<file path="src/rtl/key_pkg.sv">
// key_pkg: shared types and helpers for the key debouncer.
//   kstate_t          - per-channel debounce FSM state
//   DB_CYCLES_DEFAULT - 20 ms at 100 MHz
//   db_cnt_w(n)       - stability counter width for an n-cycle window
package key_pkg;

  typedef enum logic [1:0] {
    REL   = 2'd0,  // released, stable = 1
    CHK_P = 2'd1,  // candidate press, counting low samples
    PRS   = 2'd2,  // pressed, stable = 0
    CHK_R = 2'd3   // candidate release, counting high samples
  } kstate_t;

  localparam int DB_CYCLES_DEFAULT = 2_000_000;

  function automatic int db_cnt_w(input int n);
    return $clog2(n + 1);
  endfunction

endpackage

</file>
<file path="src/rtl/key_debounce_ch.sv">
// key_debounce_ch: one key channel.
//   clk, rst    - system clock, async active-high reset
//   key_in      - raw active-low button, asynchronous
//   flag_clr    - write-one-to-clear strobe for key_flag
//   key_stable  - debounced level (1 = released)
//   key_press   - one-cycle pulse on accepted 1->0
//   key_release - one-cycle pulse on accepted 0->1
//   key_flag    - sticky press flag
module key_debounce_ch
  import key_pkg::*;
#(
  parameter int DB_CYCLES = DB_CYCLES_DEFAULT
) (
  input  logic clk,
  input  logic rst,
  input  logic key_in,
  input  logic flag_clr,
  output logic key_stable,
  output logic key_press,
  output logic key_release,
  output logic key_flag
);

  localparam int             CW       = db_cnt_w(DB_CYCLES);
  localparam logic [CW-1:0]  CNT_LAST = CW'(DB_CYCLES - 1);
  localparam logic [CW-1:0]  CNT_ONE  = CW'(1);

  logic [1:0]    sync_q, sync_d;
  kstate_t       state_q, state_d;
  logic [CW-1:0] cnt_q, cnt_d;
  logic          press_q, press_d;
  logic          release_q, release_d;
  logic          flag_q, flag_d;
  logic          sync;
  logic          cnt_done;

  assign sync     = sync_q[1];
  assign cnt_done = (cnt_q == CNT_LAST);

  // State register plus the flops that ride along with it
  always_ff @(posedge clk or posedge rst) begin
    if (rst) begin
      sync_q    <= 2'b11;
      state_q   <= REL;
      cnt_q     <= '0;
      press_q   <= 1'b0;
      release_q <= 1'b0;
      flag_q    <= 1'b0;
    end else begin
      sync_q    <= sync_d;
      state_q   <= state_d;
      cnt_q     <= cnt_d;
      press_q   <= press_d;
      release_q <= release_d;
      flag_q    <= flag_d;
    end
  end

  // Next state and counter. Entering a check state counts the current
  // sample as the first one, so acceptance needs DB_CYCLES samples total.
  always_comb begin
    sync_d  = {sync_q[0], key_in};
    state_d = state_q;
    cnt_d   = cnt_q;
    unique case (state_q)
      REL: if (!sync) begin
        state_d = CHK_P;
        cnt_d   = CNT_ONE;
      end
      CHK_P: begin
        if (sync) begin
          state_d = REL;
          cnt_d   = '0;
        end else if (cnt_done) begin
          state_d = PRS;
          cnt_d   = '0;
        end else begin
          cnt_d   = cnt_q + CNT_ONE;
        end
      end
      PRS: if (sync) begin
        state_d = CHK_R;
        cnt_d   = CNT_ONE;
      end
      CHK_R: begin
        if (!sync) begin
          state_d = PRS;
          cnt_d   = '0;
        end else if (cnt_done) begin
          state_d = REL;
          cnt_d   = '0;
        end else begin
          cnt_d   = cnt_q + CNT_ONE;
        end
      end
      default: begin
        state_d = REL;
        cnt_d   = '0;
      end
    endcase
  end

  // Outputs. Pulses are decoded from the accepting transition and
  // registered so they line up with the state change.
  always_comb begin
    key_stable = (state_q == REL) || (state_q == CHK_P);
    press_d    = (state_q == CHK_P) && !sync && cnt_done;
    release_d  = (state_q == CHK_R) &&  sync && cnt_done;
    // set wins over a same-cycle clear
    flag_d     = press_q | (flag_q & ~flag_clr);
  end

  assign key_press   = press_q;
  assign key_release = release_q;
  assign key_flag    = flag_q;

endmodule

</file>
<file path="src/rtl/key_debounce.sv">
// key_debounce: NUM_KEYS independent debounce channels.
//   clk, rst    - system clock, async active-high reset
//   key_in      - raw active-low buttons, asynchronous
//   flag_clr    - W1C strobes for key_flag
//   key_stable  - debounced levels (1 = released)
//   key_press   - one-cycle press pulses
//   key_release - one-cycle release pulses
//   key_flag    - sticky press flags
module key_debounce
  import key_pkg::*;
#(
  parameter int NUM_KEYS  = 4,
  parameter int DB_CYCLES = DB_CYCLES_DEFAULT
) (
  input  logic                clk,
  input  logic                rst,
  input  logic [NUM_KEYS-1:0] key_in,
  input  logic [NUM_KEYS-1:0] flag_clr,
  output logic [NUM_KEYS-1:0] key_stable,
  output logic [NUM_KEYS-1:0] key_press,
  output logic [NUM_KEYS-1:0] key_release,
  output logic [NUM_KEYS-1:0] key_flag
);

  for (genvar i = 0; i < NUM_KEYS; i++) begin : g_ch
    key_debounce_ch #(
      .DB_CYCLES (DB_CYCLES)
    ) u_ch (
      .clk         (clk),
      .rst         (rst),
      .key_in      (key_in[i]),
      .flag_clr    (flag_clr[i]),
      .key_stable  (key_stable[i]),
      .key_press   (key_press[i]),
      .key_release (key_release[i]),
      .key_flag    (key_flag[i])
    );
  end

endmodule
</file>
<file path="config.mk">
export PLATFORM = ihp-sg13g2
export DESIGN_NAME = key_debounce
export DESIGN_NICKNAME = d
export VERILOG_FILES = /design/src/rtl/key_pkg.sv /design/src/rtl/key_debounce_ch.sv /design/src/rtl/key_debounce.sv
export SDC_FILE = /design/constraint.sdc
export NUM_CORES = 1
export LEC_CHECK = 0
export ABC_AREA = 1
export BUFFER_PORTS_ARGS = -buffer_cell sg13g2_buf_2
export CAP_MARGIN = 40
export CORE_MARGIN = 17
export CORE_UTILIZATION = 60
export DETAILED_ROUTE_END_ITERATION = 12
export PLACE_DENSITY_LB_ADDON = 0.15
export SLEW_MARGIN = 30
export SYNTH_ARGS = -nofsm -noshare
export SYNTH_HDL_FRONTEND = slang
export SYNTH_HIERARCHICAL = 1
export SYNTH_SLANG_ARGS = --single-unit
</file>
<file path="constraint.sdc">
create_clock -name clk -period 3.6 [get_ports clk]
set_clock_uncertainty 0.05 [all_clocks]
set_input_delay 0.72 -clock clk [delete_from_list [all_inputs] [get_ports clk]]
set_output_delay 0.72 -clock clk [all_outputs]
set_load 0.005 [all_outputs]
</file>
After elaboration in Yosys (flattened, before gate mapping)

Cells that the tools add are included.

ROM bits: 0
Memory bits (writable): 0
Input port bits: 10
Latch bits: 0
Memories: 0
Output and inout bits: 16
Flip-flop bits (word level): 112

Reduce and logical (&&, ||, !) cells: 36
Mux-type cells: 52
$mul: 0
Divide/modulo/power cells: 0
Shift operators: 0
Equal/unequal tests: 32
Add/sub/neg operators: 4
Bitwise gates (word level): 12
$lt $le $gt $ge: 0

Operators with widths:

| kind                                                  | count |
|---|---|
| two-way mux 21 bit                                    | 20 |
| one-hot mux 21 bit (4 select lines)                   | 4 |
| adder 21 x 1 -> 21 bit, second input constant         | 4 |
| == test 21 bit, second input constant                 | 4 |
| two-way mux 2 bit                                     | 24 |
| one-hot mux 2 bit (4 select lines)                    | 4 |
| == test 2 bit, second input constant                  | 8 |
| logical AND 1 bit                                     | 16 |
| AND reduction 4 bit                                   | 4 |
| inequality test 3 x 1 -> 1 bit, second input constant | 4 |
| inequality test 3 bit, second input constant          | 4 |
| == test 2 x 1 -> 1 bit, second input constant         | 4 |
| logical NOT 2 bit                                     | 4 |
| inequality test 2 x 1 -> 1 bit, second input constant | 4 |
| inequality test 2 bit, second input constant          | 4 |
| AND reduction 2 bit                                   | 4 |
| bitwise AND 1 bit                                     | 4 |
| logical NOT 1 bit                                     | 4 |
| logical OR 1 bit                                      | 4 |
| NOT 1 bit                                             | 4 |
| bitwise OR 1 bit                                      | 4 |

Depth between registers and ports, before layout

Gate-level depths: netlist of run 1.

Depth in word-level cells: 4
Gate-level depth with buffers: 10
Depth with buffers taken out: 10

Modules after synthesis

The synthesis of run 1 kept the hierarchy.

By module, submodules not included:

| module                              | cells an instance | area each (µm²) | times used |
|---|---|---|---|
| key_debounce_ch at g_ch[0].u_ch ... | 167               | 2,467.5         | 3 |
| key_debounce_ch at g_ch[3].u_ch     | 165               | 2,476.6         | 1 |

Worst setup path before layout of run 1

Ideal clock, no wire load.

Kind: flip-flop to flip-flop
Start point: reg g_ch[0].u_ch.cnt_q[0]
End point: reg g_ch[0].u_ch.cnt_q[17]
Data required time: 3,427 ps
Cell stages (with the launch flop): 10
Data arrival time: 1,122 ps
Slack: 2,305 ps
Cells stage by stage: dfrbpq_1 > nand2_2 > nor3_2 > nand4_1 > nor3_2 > nand3_1 > nor2_1 > nor2_1 > nand2_1 > o21ai_1

Word-level cells in the longest chain between the ends: 4

Ends and longest elaborated chain:

| element                                                         | line                                                                | source |
|---|---|---|
| from (decl)                                                     | key_debounce_ch.sv:30                                               | `logic [CW-1:0] cnt_q, cnt_d;` |
| from (signal assigned)                                          | key_debounce_ch.sv:52                                               | `cnt_q <= cnt_d;` |
| adder 21 x 1 -> 21 bit / == test 21 bit (equally long branches) | key_debounce_ch.sv:78, key_debounce_ch.sv:93, key_debounce_ch.sv:38 |  |
| two-way mux 21 bit *                                            | key_debounce_ch.sv:74, key_debounce_ch.sv:89                        |  |
| two-way mux 21 bit (on tied branches)                           | key_debounce_ch.sv:86, key_debounce_ch.sv:71                        |  |
| one-hot mux 21 bit (4 select lines) *                           | key_debounce_ch.sv:65                                               | `unique case (state_q)` |

Every way passes the cells marked *; elsewhere a longest branch is shown, timed or not.
A chain may end at the register's enable or synchronous reset.

Final worst setup path of run 1

Start point: reg g_ch[3].u_ch.state_q[1]
End point: reg g_ch[3].u_ch.cnt_q[20]

Word-level cells in the longest chain between the ends: 3

Ends and longest elaborated chain:

| element                                                                                  | line                  | source |
|---|---|---|
| from (decl)                                                                              | key_debounce_ch.sv:29 | `kstate_t state_q, state_d;` |
| from (signal assigned)                                                                   | key_debounce_ch.sv:51 | `state_q <= state_d;` |
| == test 2 bit / logical NOT 2 bit (equally long branches)                                | key_debounce_ch.sv:65 |  |
| inequality test 2 x 1 -> 1 bit (no line) / inequality test 2 bit (equally long branches) | -                     |  |
| AND reduction 2 bit (no line)                                                            | -                     |  |
| to (signal assigned)                                                                     | key_debounce_ch.sv:52 |  |
| to (decl)                                                                                | key_debounce_ch.sv:30 |  |

Parallel ways exist; a longest one is shown, timed or not.

==> flow_summary_export.csv, run 1 <==
group,metric,value,unit
synth,post_synth.cell_area_avg,14.8,um^2
power_and_ir_drop,irDropWorstVdd,2.09,mV
die,design.core.area,15900,um^2
global_routing,antenna_found_initial,0,
setup_path,timing.critical_path.to_type,"flip-flop",
sta,finalCriticalPeriod,1590,ps
synth,synthesis.yosys.warnings,7,
sta,slew_headroom,88.5,%
sta,drv_fanout,1,
routing,antenna_violating_nets_post_route,0,
power_and_ir_drop,power.net_switching,0.000342,W
setup_path,crit_type,"reg2reg",
die,floorplan.die.width,162,um
global_routing,grt_start_max_net_pins,17,
cts,cts_buffers,17,
routing,drtIter0Drc,181,
finish,final_layout_size_suffix_gt1_share,10.1,%
power_and_ir_drop,power.share.switching,14.3,%
finish,layout.cell_area.non_filler,10600,um^2
placement,placement.setup.worst_slack,1850,ps
cts,cts-root-buf,"sg13g2_buf_4",
power_and_ir_drop,power_report.internal_total,0.00205,W
status,violated_checks,"fanout limit",
sta,final_critical_path_setup_slack,2010,ps
setup_path,worstPathRequired,3770,ps
setup_path,worstPathBufferInverterCount,4,
cts,cts-htree-levels,4,
routing,drt-wirelength-per-cell,19.5,um
placement,placement.cell_area,10200,um^2
synth,synth.cell_area,9880,um^2
routing,route.vias.total,4352,
synth,yosys_register_bits,112,
setup_path,crit_chain,"inv_1 -> nor2_1 -> nor2_1 -> inv_1 -> nor2_1 -> inv_1 -> buf_1 -> nand2_1 -> nand3_1 -> nand2_1",
global_routing,grt_pass1_vias,4343,
cts,cts.sinks,112,
synth,postSynthNetCount,676,
finish,fin_nets,733,
die,boundaryPins,26,
setup_path,cpPeakStageDelay,240,ps
sta,hold_viol,0,
status,result_of_the_run,"finished, violations left",
power_and_ir_drop,power_density,226,nW/um^2
global_routing,grt_pass1_wl,23900,um
routing,first_pass_iters,6,
sta,tightest_slew,288,ps
setup_path,crit_fanout,8,
power_and_ir_drop,clkPwrFrac,25.5,%
cts,ctsHoldBuffers,0,
power_and_ir_drop,fin_total_pwr,0.00240,W
cts,worstSkewPairLatency,340,ps
global_routing,grt-ovfl-total,0,
routing,vias_per_cell,6.04,
cts,post_cts_setup_bufs,0,
sta,fmaxAchievable,628,MHz
cts,worst_setup_hold_path_clk_slew,40,ps
power_and_ir_drop,leakagePower,379,nW
sta,maxSlewViolCount,0,
synth,synth_cell_type_count,23,
sta,setup_tns,0,ps
hold_path,hold_wc_path_type,"reg2reg",
setup_path,crit_path_start_kind,"flip-flop",
synth,seq_area_frac_synth,55.5,%
synth,syn_inst,666,
power_and_ir_drop,share_of_power_burned_in_combinational_logic,3.1,%
placement,detailed_place_hpwl,10700,um
sta,min_period_over_period,44.2,%
finish,antenna_cells,0,
cts,post_cts_resize_count,0,
power_and_ir_drop,power.sequential.fraction,71.5,%
global_routing,grt_use_total,7.59,%
routing,wl,14100,um
sta,finalSetupViolCount,0,
cts,tritoncts,"built",
die,floorplan.die.height,162,um
finish,area_growth,7.20,%
cts,clockBufferDepth,2,
sta,rsz0062_at_grt,"false",
die,rows,33,
placement,routabilityCongestion,0.485,
routing,remaining_drc_errors,0,
die,tapcell.inserted,0,
die,floorplan.initialDensity,62.0,%
run,cap_viol_max_count,0,
die,fp.dieArea,26300,um^2
setup_path,timing.critical_path.slowest_stage_cell,"sg13g2_nor2_1",
setup_path,critical_path.top_delay_family,"simple AND/OR/NAND/NOR gates",
setup_path,crit_arrival,1760,ps
placement,port_buffers,25,
[final cells by class]
cell class / count / area (um^2)
Fill cell: 779 / 5340
Clock buffer: 17 / 392
Inverter: 139 / 769
Timing Repair Buffer: 42 / 350
Multi-Input combinational cell: 411 / 3590
Sequential cell: 112 / 5490
[per-layer routing]
layer   GRT usage [%]  up-vias  routed length (um)
Metal5              0        -                   0
Metal3           11.8       78                6110
Metal1              -     2345                   -
Metal4         0.0348        0                 299
Metal2           19.5     1929                7660
[cells in the final DEF (no fill, tap or decap), drive strengths merged]
cell type	count
nand4	24
o21ai	42
nand2b	2
a22oi	8
nor3	33
nor2b	11
inv	139
a21oi	44
nand2	98
nor4	8
dfrbpq	112
nand3b	4
nand3	27
a21o	5
buf	59
nor2	104
a221oi	1
[cells by family (layout without fill, tap and decap cells)]
group                  Yosys count  after routing  synth area share (%)
AOI/OAI and AO/OA              100            100                  9.57
buffers and inverters          143            198                  8.10
DFF                            112            112                  55.5
and+or+nand+nor                311            311                  26.8
[path summary, 6_finish.rpt]
check / start / endpoint / slack, ps / cells after the start
setup / recovery: g_ch[3].u_ch/state_q[1] / g_ch[3].u_ch/cnt_q[20] / 2010 / 10
hold / removal: g_ch[1].u_ch/sync_q[0] / g_ch[1].u_ch/sync_q[1] / 150 / 0
setup reg to reg: g_ch[3].u_ch/state_q[1] / g_ch[3].u_ch/cnt_q[20] / 2010 / 10
hold reg to reg: g_ch[1].u_ch/sync_q[0] / g_ch[1].u_ch/sync_q[1] / 150 / 0
max in group asynchronous: rst / g_ch[1].u_ch/cnt_q[2] / 2210 / 5
min in group asynchronous: rst / g_ch[2].u_ch/cnt_q[13] / 730 / 2
[power by group through the flow]
| stage | logic (W) | registers (W) | clock network [W] |
|---|---|---|---|
| finish | 0.0000732 | 0.00171 | 0.000611 |
| floorplan | 0.0000512 | 0.00173 | 0 |
| detailed placement | 0.0000736 | 0.00173 | 0 |
| global placement | 0.0000707 | 0.00173 | 0 |
| CTS | 0.0000740 | 0.00171 | 0.000627 |
| global route | 0.0000834 | 0.00171 | 0.000668 |
[worst register-to-register path, delay by kind of cell (launching register included)]
kind | cells | stage delay, ps
buffers and inverters | 4 | 510
flip-flops | 1 | 190
AND/OR/NAND/NOR | 6 | 710
[synthesized netlist by cell type (all sizes together)]
| master | count | area (um^2) |
|---|---|---|
| nor4 | 8 | 98.0 |
| inv | 139 | 769 |
| nor3 | 33 | 350 |
| dfrbpq | 112 | 5490 |
| buf | 4 | 30.8 |
| nor2b | 11 | 99.8 |
| nor2 | 104 | 795 |
| a21o | 5 | 63.5 |
| nand2b | 2 | 18.1 |
| nand2 | 98 | 729 |
| a221oi | 1 | 14.5 |
| a22oi | 8 | 86.8 |
| nand3b | 4 | 50.8 |
| nand3 | 27 | 245 |
| nand4 | 24 | 261 |
| o21ai | 42 | 381 |
| a21oi | 44 | 399 |
[sequential cells by signal, indices dropped and copies added, names as in the netlist]
name / cells
g_ch.u_ch/cnt_q: 84
g_ch.u_ch/state_q: 8
g_ch.u_ch/key_release: 4
g_ch.u_ch/key_press: 4
g_ch.u_ch/key_flag: 4
g_ch.u_ch/sync_q: 8
[through the flow]
step | util [%] | hold slack [ps] | std cells
2_1_floorplan | - | 134 | 666
3_3_place_gp | 64.0 | 135 | 704
3_5_place_dp | 64.0 | 137 | 704
4_1_cts | 66.5 | 150 | 721
5_1_grt | 66.5 | 152 | 721
6_report | 66.5 | 148 | 721
No activity file was read; power rests on OpenSTA's default activity.
==> run 2, diff against run 1 <==
--- a/config.mk
+++ b/config.mk
@@ -9,7 +9,7 @@
 export BUFFER_PORTS_ARGS = -buffer_cell sg13g2_buf_2
 export CAP_MARGIN = 40
 export CORE_MARGIN = 17
-export CORE_UTILIZATION = 60
+export CORE_UTILIZATION = 54
 export DETAILED_ROUTE_END_ITERATION = 12
 export PLACE_DENSITY_LB_ADDON = 0.15
 export SLEW_MARGIN = 30
==> constraint.sdc (replaced) <==
create_clock -name clk -period 1.3 [get_ports clk]
set_clock_uncertainty 0.05 [all_clocks]
set_input_delay 0.26 -clock clk [delete_from_list [all_inputs] [get_ports clk]]
set_output_delay 0.26 -clock clk [all_outputs]
set_load 0.005 [all_outputs]
==> run 2 against run 1 <==
The flow finishes with violations (fanout limit, setup timing). Clock power increased to 2.8 times the previous value. Sequential power rose to 2.8 times the previous value. Sequential share of layout area is 5.3 points lower. Die area is 8.7% higher. Register-to-register slack lost 2100 ps. First-iteration DRC count grew 20%. Hold slack got worse by 70 ps. Non-clock buffer count is 106 higher. Combinational power grew to 4.0 times the previous value. Routed wire length is 16% higher. Critical path depth grew 2. Largest power group unchanged. Highest routed layer unchanged.
==> flow_summary_export.csv, run 2 (same netlist as run 1, synthesis figures left out) <==
group,metric,value,unit
setup_path,crit-reg2reg-launch,"g_ch[1].u_ch/cnt_q[0]",
routing,drt-wirelength-per-cell,19.7,um
die,design.core.area,17800,um^2
finish,final_layout_size_suffix_gt1_share,21.6,%
die,rows,35,
power_and_ir_drop,power_density,568,nW/um^2
setup_path,timing.critical_path.from,"g_ch[1].u_ch/cnt_q[0]",
setup_path,worstPathBufferInverterCount,3,
finish,antenna_cells,0,
setup_path,r2r.worst_path.cells,12,
cts,worst_setup_hold_path_clk_slew,40,ps
routing,antenna_violating_nets_post_route,0,
sta,fmaxAchievable,720,MHz
status,result_of_the_run,"finished, violations left",
placement,detailed_place_hpwl,11800,um
sta,final_critical_path_setup_slack,-89.4,ps
die,floorplan.die.height,169,um
cts,cts-htree-levels,4,
setup_path,worstPathRequired,1470,ps
setup_path,cpPeakStageDelay,190,ps
global_routing,grt_pass1_vias,4721,
cts,worstSkewPairLatency,340,ps
setup_path,timing.critical_path.to_type,"flip-flop",
global_routing,grt-ovfl-total,0,
die,floorplan.die.width,169,um
setup_path,crit_arrival,1560,ps
routing,detail_route.wirelength.metal2,9070,um
die,boundaryPins,26,
setup_path,critical_path.top_delay_family,"simple AND/OR/NAND/NOR gates",
global_routing,grt_pass1_wl,26500,um
run,cap_viol_max_count,0,
setup_path,timing.critical_path.mode_cell,"sg13g2_nor3_2",
cts,cts-root-buf,"sg13g2_buf_4",
sta,drv_fanout,1,
routing,drtIter0Drc,217,
sta,hold_viol,0,
routing,remaining_drc_errors,0,
finish,fin_nets,839,
sta,rsz0062_at_grt,"true",
sta,final.hold.worst_slack,78.1,ps
finish,largest_register_ffs,84,
sta,finalCriticalPeriod,1390,ps
finish,fin_util,66.3,%
setup_path,crit_cells,12,
setup_path,crit_type,"reg2reg",
routing,first_pass_iters,4,
setup_path,crit_chain,"nand2_2 -> nor3_2 -> nand4_1 -> buf_2 -> nor3_2 -> nand3_1 -> buf_4 -> buf_1 -> nor2_2 -> nor2_1 -> nand2_1 -> o21ai_1",
power_and_ir_drop,leakagePower,437,nW
finish,layout.cells.most_common_list,"sg13g2_inv_1, sg13g2_dfrbpq_1, sg13g2_buf_1",
global_routing,grt_start_max_net_pins,17,
finish,top_regs,"g_ch.u_ch/cnt_q (84), g_ch.u_ch/state_q (8), g_ch.u_ch/sync_q (8)",
finish,area_growth,19.8,%
cts,tritoncts,"built",
sta,finalSetupViolCount,11,
global_routing,grt_use_total,7.71,%
cts,cts.sinks,112,
sta,min_period_over_period,107,%
routing,wl,16300,um
routing,route.vias.total,4788,
finish,most_common_cell_after_layout_fill_and_taps_aside,"sg13g2_inv_1",
status,violated_checks,"fanout limit, setup timing",
placement,port_buffers,25,
die,tapcell.inserted,0,
routing,vias_per_cell,5.79,
cts,clockBufferDepth,2,
setup_path,crit_fanout,4,
die,fp.dieArea,28600,um^2
setup_path,crit_path_start_kind,"flip-flop",
hold_path,hold_wc_path_type,"in2reg",
setup_path,timing.critical_path.slowest_stage_cell,"sg13g2_dfrbpq_2",
global_routing,antenna_found_initial,0,
power_and_ir_drop,irDropWorstVdd,10.6,mV
routing,wl_metal4,635,um
sta,tightest_slew,236,ps
die,floorplan.initialDensity,55.4,%
cts,cts_buffers,17,
routing,wl_metal3,6550,um
sta,slew_headroom,90.6,%
finish,regMostFlops,"g_ch.u_ch/cnt_q",
hold_path,timing.hold.worst_path_depth,3,
sta,maxSlewViolCount,0,
hold_path,holdCritStartpoint,"flag_clr[2]",
placement,routabilityCongestion,0.485,
-- run 2: power by group --
group	total, W	internal (W)	switching [W]
logic	0.000296	0.000104	0.000192
registers	0.00473	0.00471	0.0000225
clock network	0.00169	0.000929	0.000763
-- run 2: repair_timing --
action                                  4_1_cts  5_1_grt
pin swaps                                     6       35
setup buffers                                10       41
hold buffers                                  4        0
endpoints found under the hold margin         4        0
endpoints found under the setup margin       15       66
gates resized for setup                       8       89
-- run 2: metrics by stage --
step	power [W]	std cells	setup TNS, ps	area [um^2]	worst slack (ps)
2_1_floorplan	0.00493	666	0	9880	4.51
3_3_place_gp	0.00503	763	0	10700	16.3
3_5_place_dp	0.00504	763	-291	10700	-65.2
4_1_cts	0.00674	794	-16.3	11200	-16.3
5_1_grt	0.00693	827	-3350	11800	-204
6_report	0.00672	827	-459	11800	-89.4
-- run 2: worst paths after layout --
kind | to | slack [ps]
setup / recovery | g_ch[1].u_ch/cnt_q[17] | -90
hold / removal | g_ch[2].u_ch/key_flag | 80
setup reg to reg | g_ch[1].u_ch/cnt_q[17] | -90
hold reg to reg | g_ch[2].u_ch/sync_q[1] | 150
max in group asynchronous | g_ch[3].u_ch/cnt_q[5] | 660
min in group asynchronous | g_ch[3].u_ch/key_flag | 220
-- run 2: cell type report --
cell class | count | area [um^2]
Fill cell | 866 | 6010
Sequential cell | 112 | 5500
Multi-Input combinational cell | 411 | 3880
Timing Repair Buffer | 148 | 1260
Inverter | 139 | 791
Clock buffer | 17 | 392
-- run 2: tightest hold or removal path: cells and delay by family --
kind,cells,cell delay (ps)
buffers and inverters,2,80
AOI/OAI and AO/OA,1,100
-- run 2: layer usage --
metal   global-route usage (%)  vias up  part of all wire [%]
Metal5                       0        -                     0
Metal2                    19.6     2098                    56
Metal1                       -     2561                     -
Metal3                    11.9      129                    40
Metal4                   0.175        0                   3.9
==> run 3, diff against run 2 <==
--- a/config.mk
+++ b/config.mk
@@ -11,6 +11,7 @@
 export CORE_MARGIN = 17
 export CORE_UTILIZATION = 54
 export DETAILED_ROUTE_END_ITERATION = 12
+export GPL_TIMING_DRIVEN = 0
 export PLACE_DENSITY_LB_ADDON = 0.15
 export SLEW_MARGIN = 30
 export SYNTH_ARGS = -nofsm -noshare
==> run 3 against run 2 <==
The run still ends with fanout limit, setup timing unresolved. Maximum frequency increased by 4.5%. Count of clock-buffer cells in the layout did not move. Hold slack better by 6.5 ps. Cell area about the same. Global-route usage up 0.21 points. First-iteration DRC count increased by 1.4%. Critical path depth decreased by 1. Non-clock buffer count decreased by 10. Final cell count shrank 1.2%. Sequential share of layout area is essentially flat. Power up 0.55%. Die area stayed put. Critical path type unchanged.
==> flow_summary_export.csv, run 3 (same netlist as run 1, synthesis figures left out) <==
group,metric,value,unit
die,rows,35,
sta,hold_viol,0,
power_and_ir_drop,power_report.internal_total,0.00575,W
setup_path,timing.critical_path.slowest_stage_cell,"sg13g2_dfrbpq_2",
finish,layout.cells.non_filler,817,
global_routing,grt_pass1_vias,4693,
power_and_ir_drop,power.net_switching,0.00101,W
sta,slew_headroom,90.1,%
finish,fin_nets,829,
setup_path,crit_chain,"inv_4 -> nor3_2 -> nand4_1 -> buf_2 -> nor3_2 -> nand3_1 -> buf_4 -> nor2_2 -> nor2_2 -> o21ai_1 -> nand2_1",
sta,finalCriticalPeriod,1330,ps
placement,detailed_place_hpwl,11300,um
global_routing,grt_use_total,7.92,%
die,floorplan.die.width,169,um
setup_path,worstPathRequired,1470,ps
setup_path,crit_fanout,4,
routing,drt-wirelength-per-cell,20.7,um
routing,wl,16900,um
cts,worstSkewPairLatency,340,ps
sta,rsz0062_at_grt,"true",
run,cap_viol_max_count,0,
status,result_of_the_run,"finished, violations left",
status,violated_checks,"fanout limit, setup timing",
finish,final_layout_size_suffix_gt1_share,23.6,%
sta,final.hold.worst_slack,84.5,ps
finish,largest_register_ffs,84,
die,floorplan.initialDensity,55.4,%
sta,tightest_slew,247,ps
die,boundaryPins,26,
setup_path,worstPathBufferInverterCount,3,
die,tapcell.inserted,0,
die,fp.dieArea,28600,um^2
routing,remaining_drc_errors,0,
finish,antenna_cells,0,
finish,area_growth,19.8,%
finish,layout.cells.most_common_list,"sg13g2_inv_1, sg13g2_dfrbpq_1, sg13g2_buf_1",
global_routing,grt-ovfl-total,0,
cts,worst_setup_hold_path_clk_slew,40,ps
cts,cts.sinks,112,
power_and_ir_drop,share_of_power_burned_in_combinational_logic,4.5,%
global_routing,grt_pass1_wl,27300,um
power_and_ir_drop,fin_total_pwr,0.00676,W
die,floorplan.die.height,169,um
global_routing,antenna_found_initial,0,
setup_path,timing.critical_path.to_type,"flip-flop",
finish,fin_util,66.3,%
power_and_ir_drop,irDropWorstVdd,6.95,mV
cts,tritoncts,"built",
hold_path,hold_wc_path_type,"in2reg",
sta,setup_tns,-97.9,ps
power_and_ir_drop,leakagePower,435,nW
routing,drtIter0Drc,220,
routing,antenna_violating_nets_post_route,0,
sta,final_critical_path_setup_slack,-30.1,ps
cts,cts-root-buf,"sg13g2_buf_4",
finish,top_regs,"g_ch.u_ch/cnt_q (84), g_ch.u_ch/state_q (8), g_ch.u_ch/sync_q (8)",
finish,regMostFlops,"g_ch.u_ch/cnt_q",
routing,first_pass_iters,5,
sta,maxSlewViolCount,0,
power_and_ir_drop,clkPwrFrac,25.4,%
power_and_ir_drop,power.share.switching,15.0,%
die,design.core.area,17800,um^2
routing,route.vias.total,4819,
finish,most_common_cell_after_layout_fill_and_taps_aside,"sg13g2_inv_1",
setup_path,crit_arrival,1500,ps
sta,finalSetupViolCount,6,
setup_path,crit_path_start_kind,"flip-flop",
placement,dp_cells,714,
power_and_ir_drop,power.sequential.fraction,70.1,%
sta,fmaxAchievable,752,MHz
cts,cts_buffers,17,
global_routing,grt_start_max_net_pins,17,
cts,clockBufferDepth,2,
routing,vias_per_cell,5.90,
setup_path,crit_type,"reg2reg",
sta,min_period_over_period,102,%
power_and_ir_drop,power_density,571,nW/um^2
placement,port_buffers,25,
placement,routabilityCongestion,0.480,
setup_path,cpPeakStageDelay,200,ps
setup_path,critical_path.top_delay_family,"simple AND/OR/NAND/NOR gates",
sta,drv_fanout,1,
cts,cts-htree-levels,4,
-- run 3: cell count changes in the layout (fill, tap and decap cells not counted), sizes merged --
cell,change
buf,-10
-- run 3: worst paths after layout --
kind | start | end | slack (ps) | cells past startpoint
max | g_ch[1].u_ch/cnt_q[2] | g_ch[1].u_ch/cnt_q[18] | -30 | 11
min | flag_clr[3] | g_ch[3].u_ch/key_flag | 80 | 3
max reg2reg | g_ch[1].u_ch/cnt_q[2] | g_ch[1].u_ch/cnt_q[18] | -30 | 11
min reg2reg | g_ch[2].u_ch/sync_q[0] | g_ch[2].u_ch/sync_q[1] | 150 | 0
max in group asynchronous | rst | g_ch[3].u_ch/sync_q[1] | 400 | 5
min in group asynchronous | rst | g_ch[0].u_ch/cnt_q[8] | 220 | 3
-- run 3: power by group through the flow --
stage	Clock, W	Combinational [W]	Sequential (W)
after global placement	0	0.000191	0.00479
after global routing	0.00186	0.000343	0.00474
after CTS	0.00175	0.000268	0.00473
final	0.00171	0.000307	0.00474
after floorplan	0	0.000142	0.00478
after detailed placement	0	0.000216	0.00479
-- run 3: final cells by class --
class / instances / area (um^2)
buffer: 4 / 34.5
clock buffer: 17 / 392
fill: 877 / 6010
inverter: 139 / 789
multi-input combinational: 411 / 3950
sequential: 112 / 5510
timing repair buffer: 134 / 1160
-- run 3: tightest hold or removal path: stages --
cell and delay [ps]:
sg13g2_buf_2 50, sg13g2_inv_1 20, sg13g2_a21o_1 100
-- run 3: timing repair --
item | CTS | global route
setup endpoints to repair | 62 | 76
hold buffers | 4 | 0
pin swaps | 27 | 50
resized for setup | 29 | 90
setup buffers | 43 | 45
hold endpoints to repair | 4 | 0
-- run 3: through the flow --
| step | setup WS (ps) | cell area, um^2 |
|---|---|---|
| 2_1_floorplan | 4.51 | 9880 |
| 3_3_place_gp | -206 | 10100 |
| 3_5_place_dp | -287 | 10300 |
| 4_1_cts | -41.7 | 11200 |
| 5_1_grt | -163 | 11800 |
| 6_report | -30.1 | 11800 |
-- run 3: layer usage --
| layer | track usage [%] | routed length [um] | vias to the layer above |
|---|---|---|---|
| Metal1 | - | - | 2531 |
| Metal5 | 0 | 0 | - |
| Metal3 | 11.4 | 6680 | 142 |
| Metal4 | 0.127 | 684 | 0 |
| Metal2 | 21.3 | 9590 | 2146 |
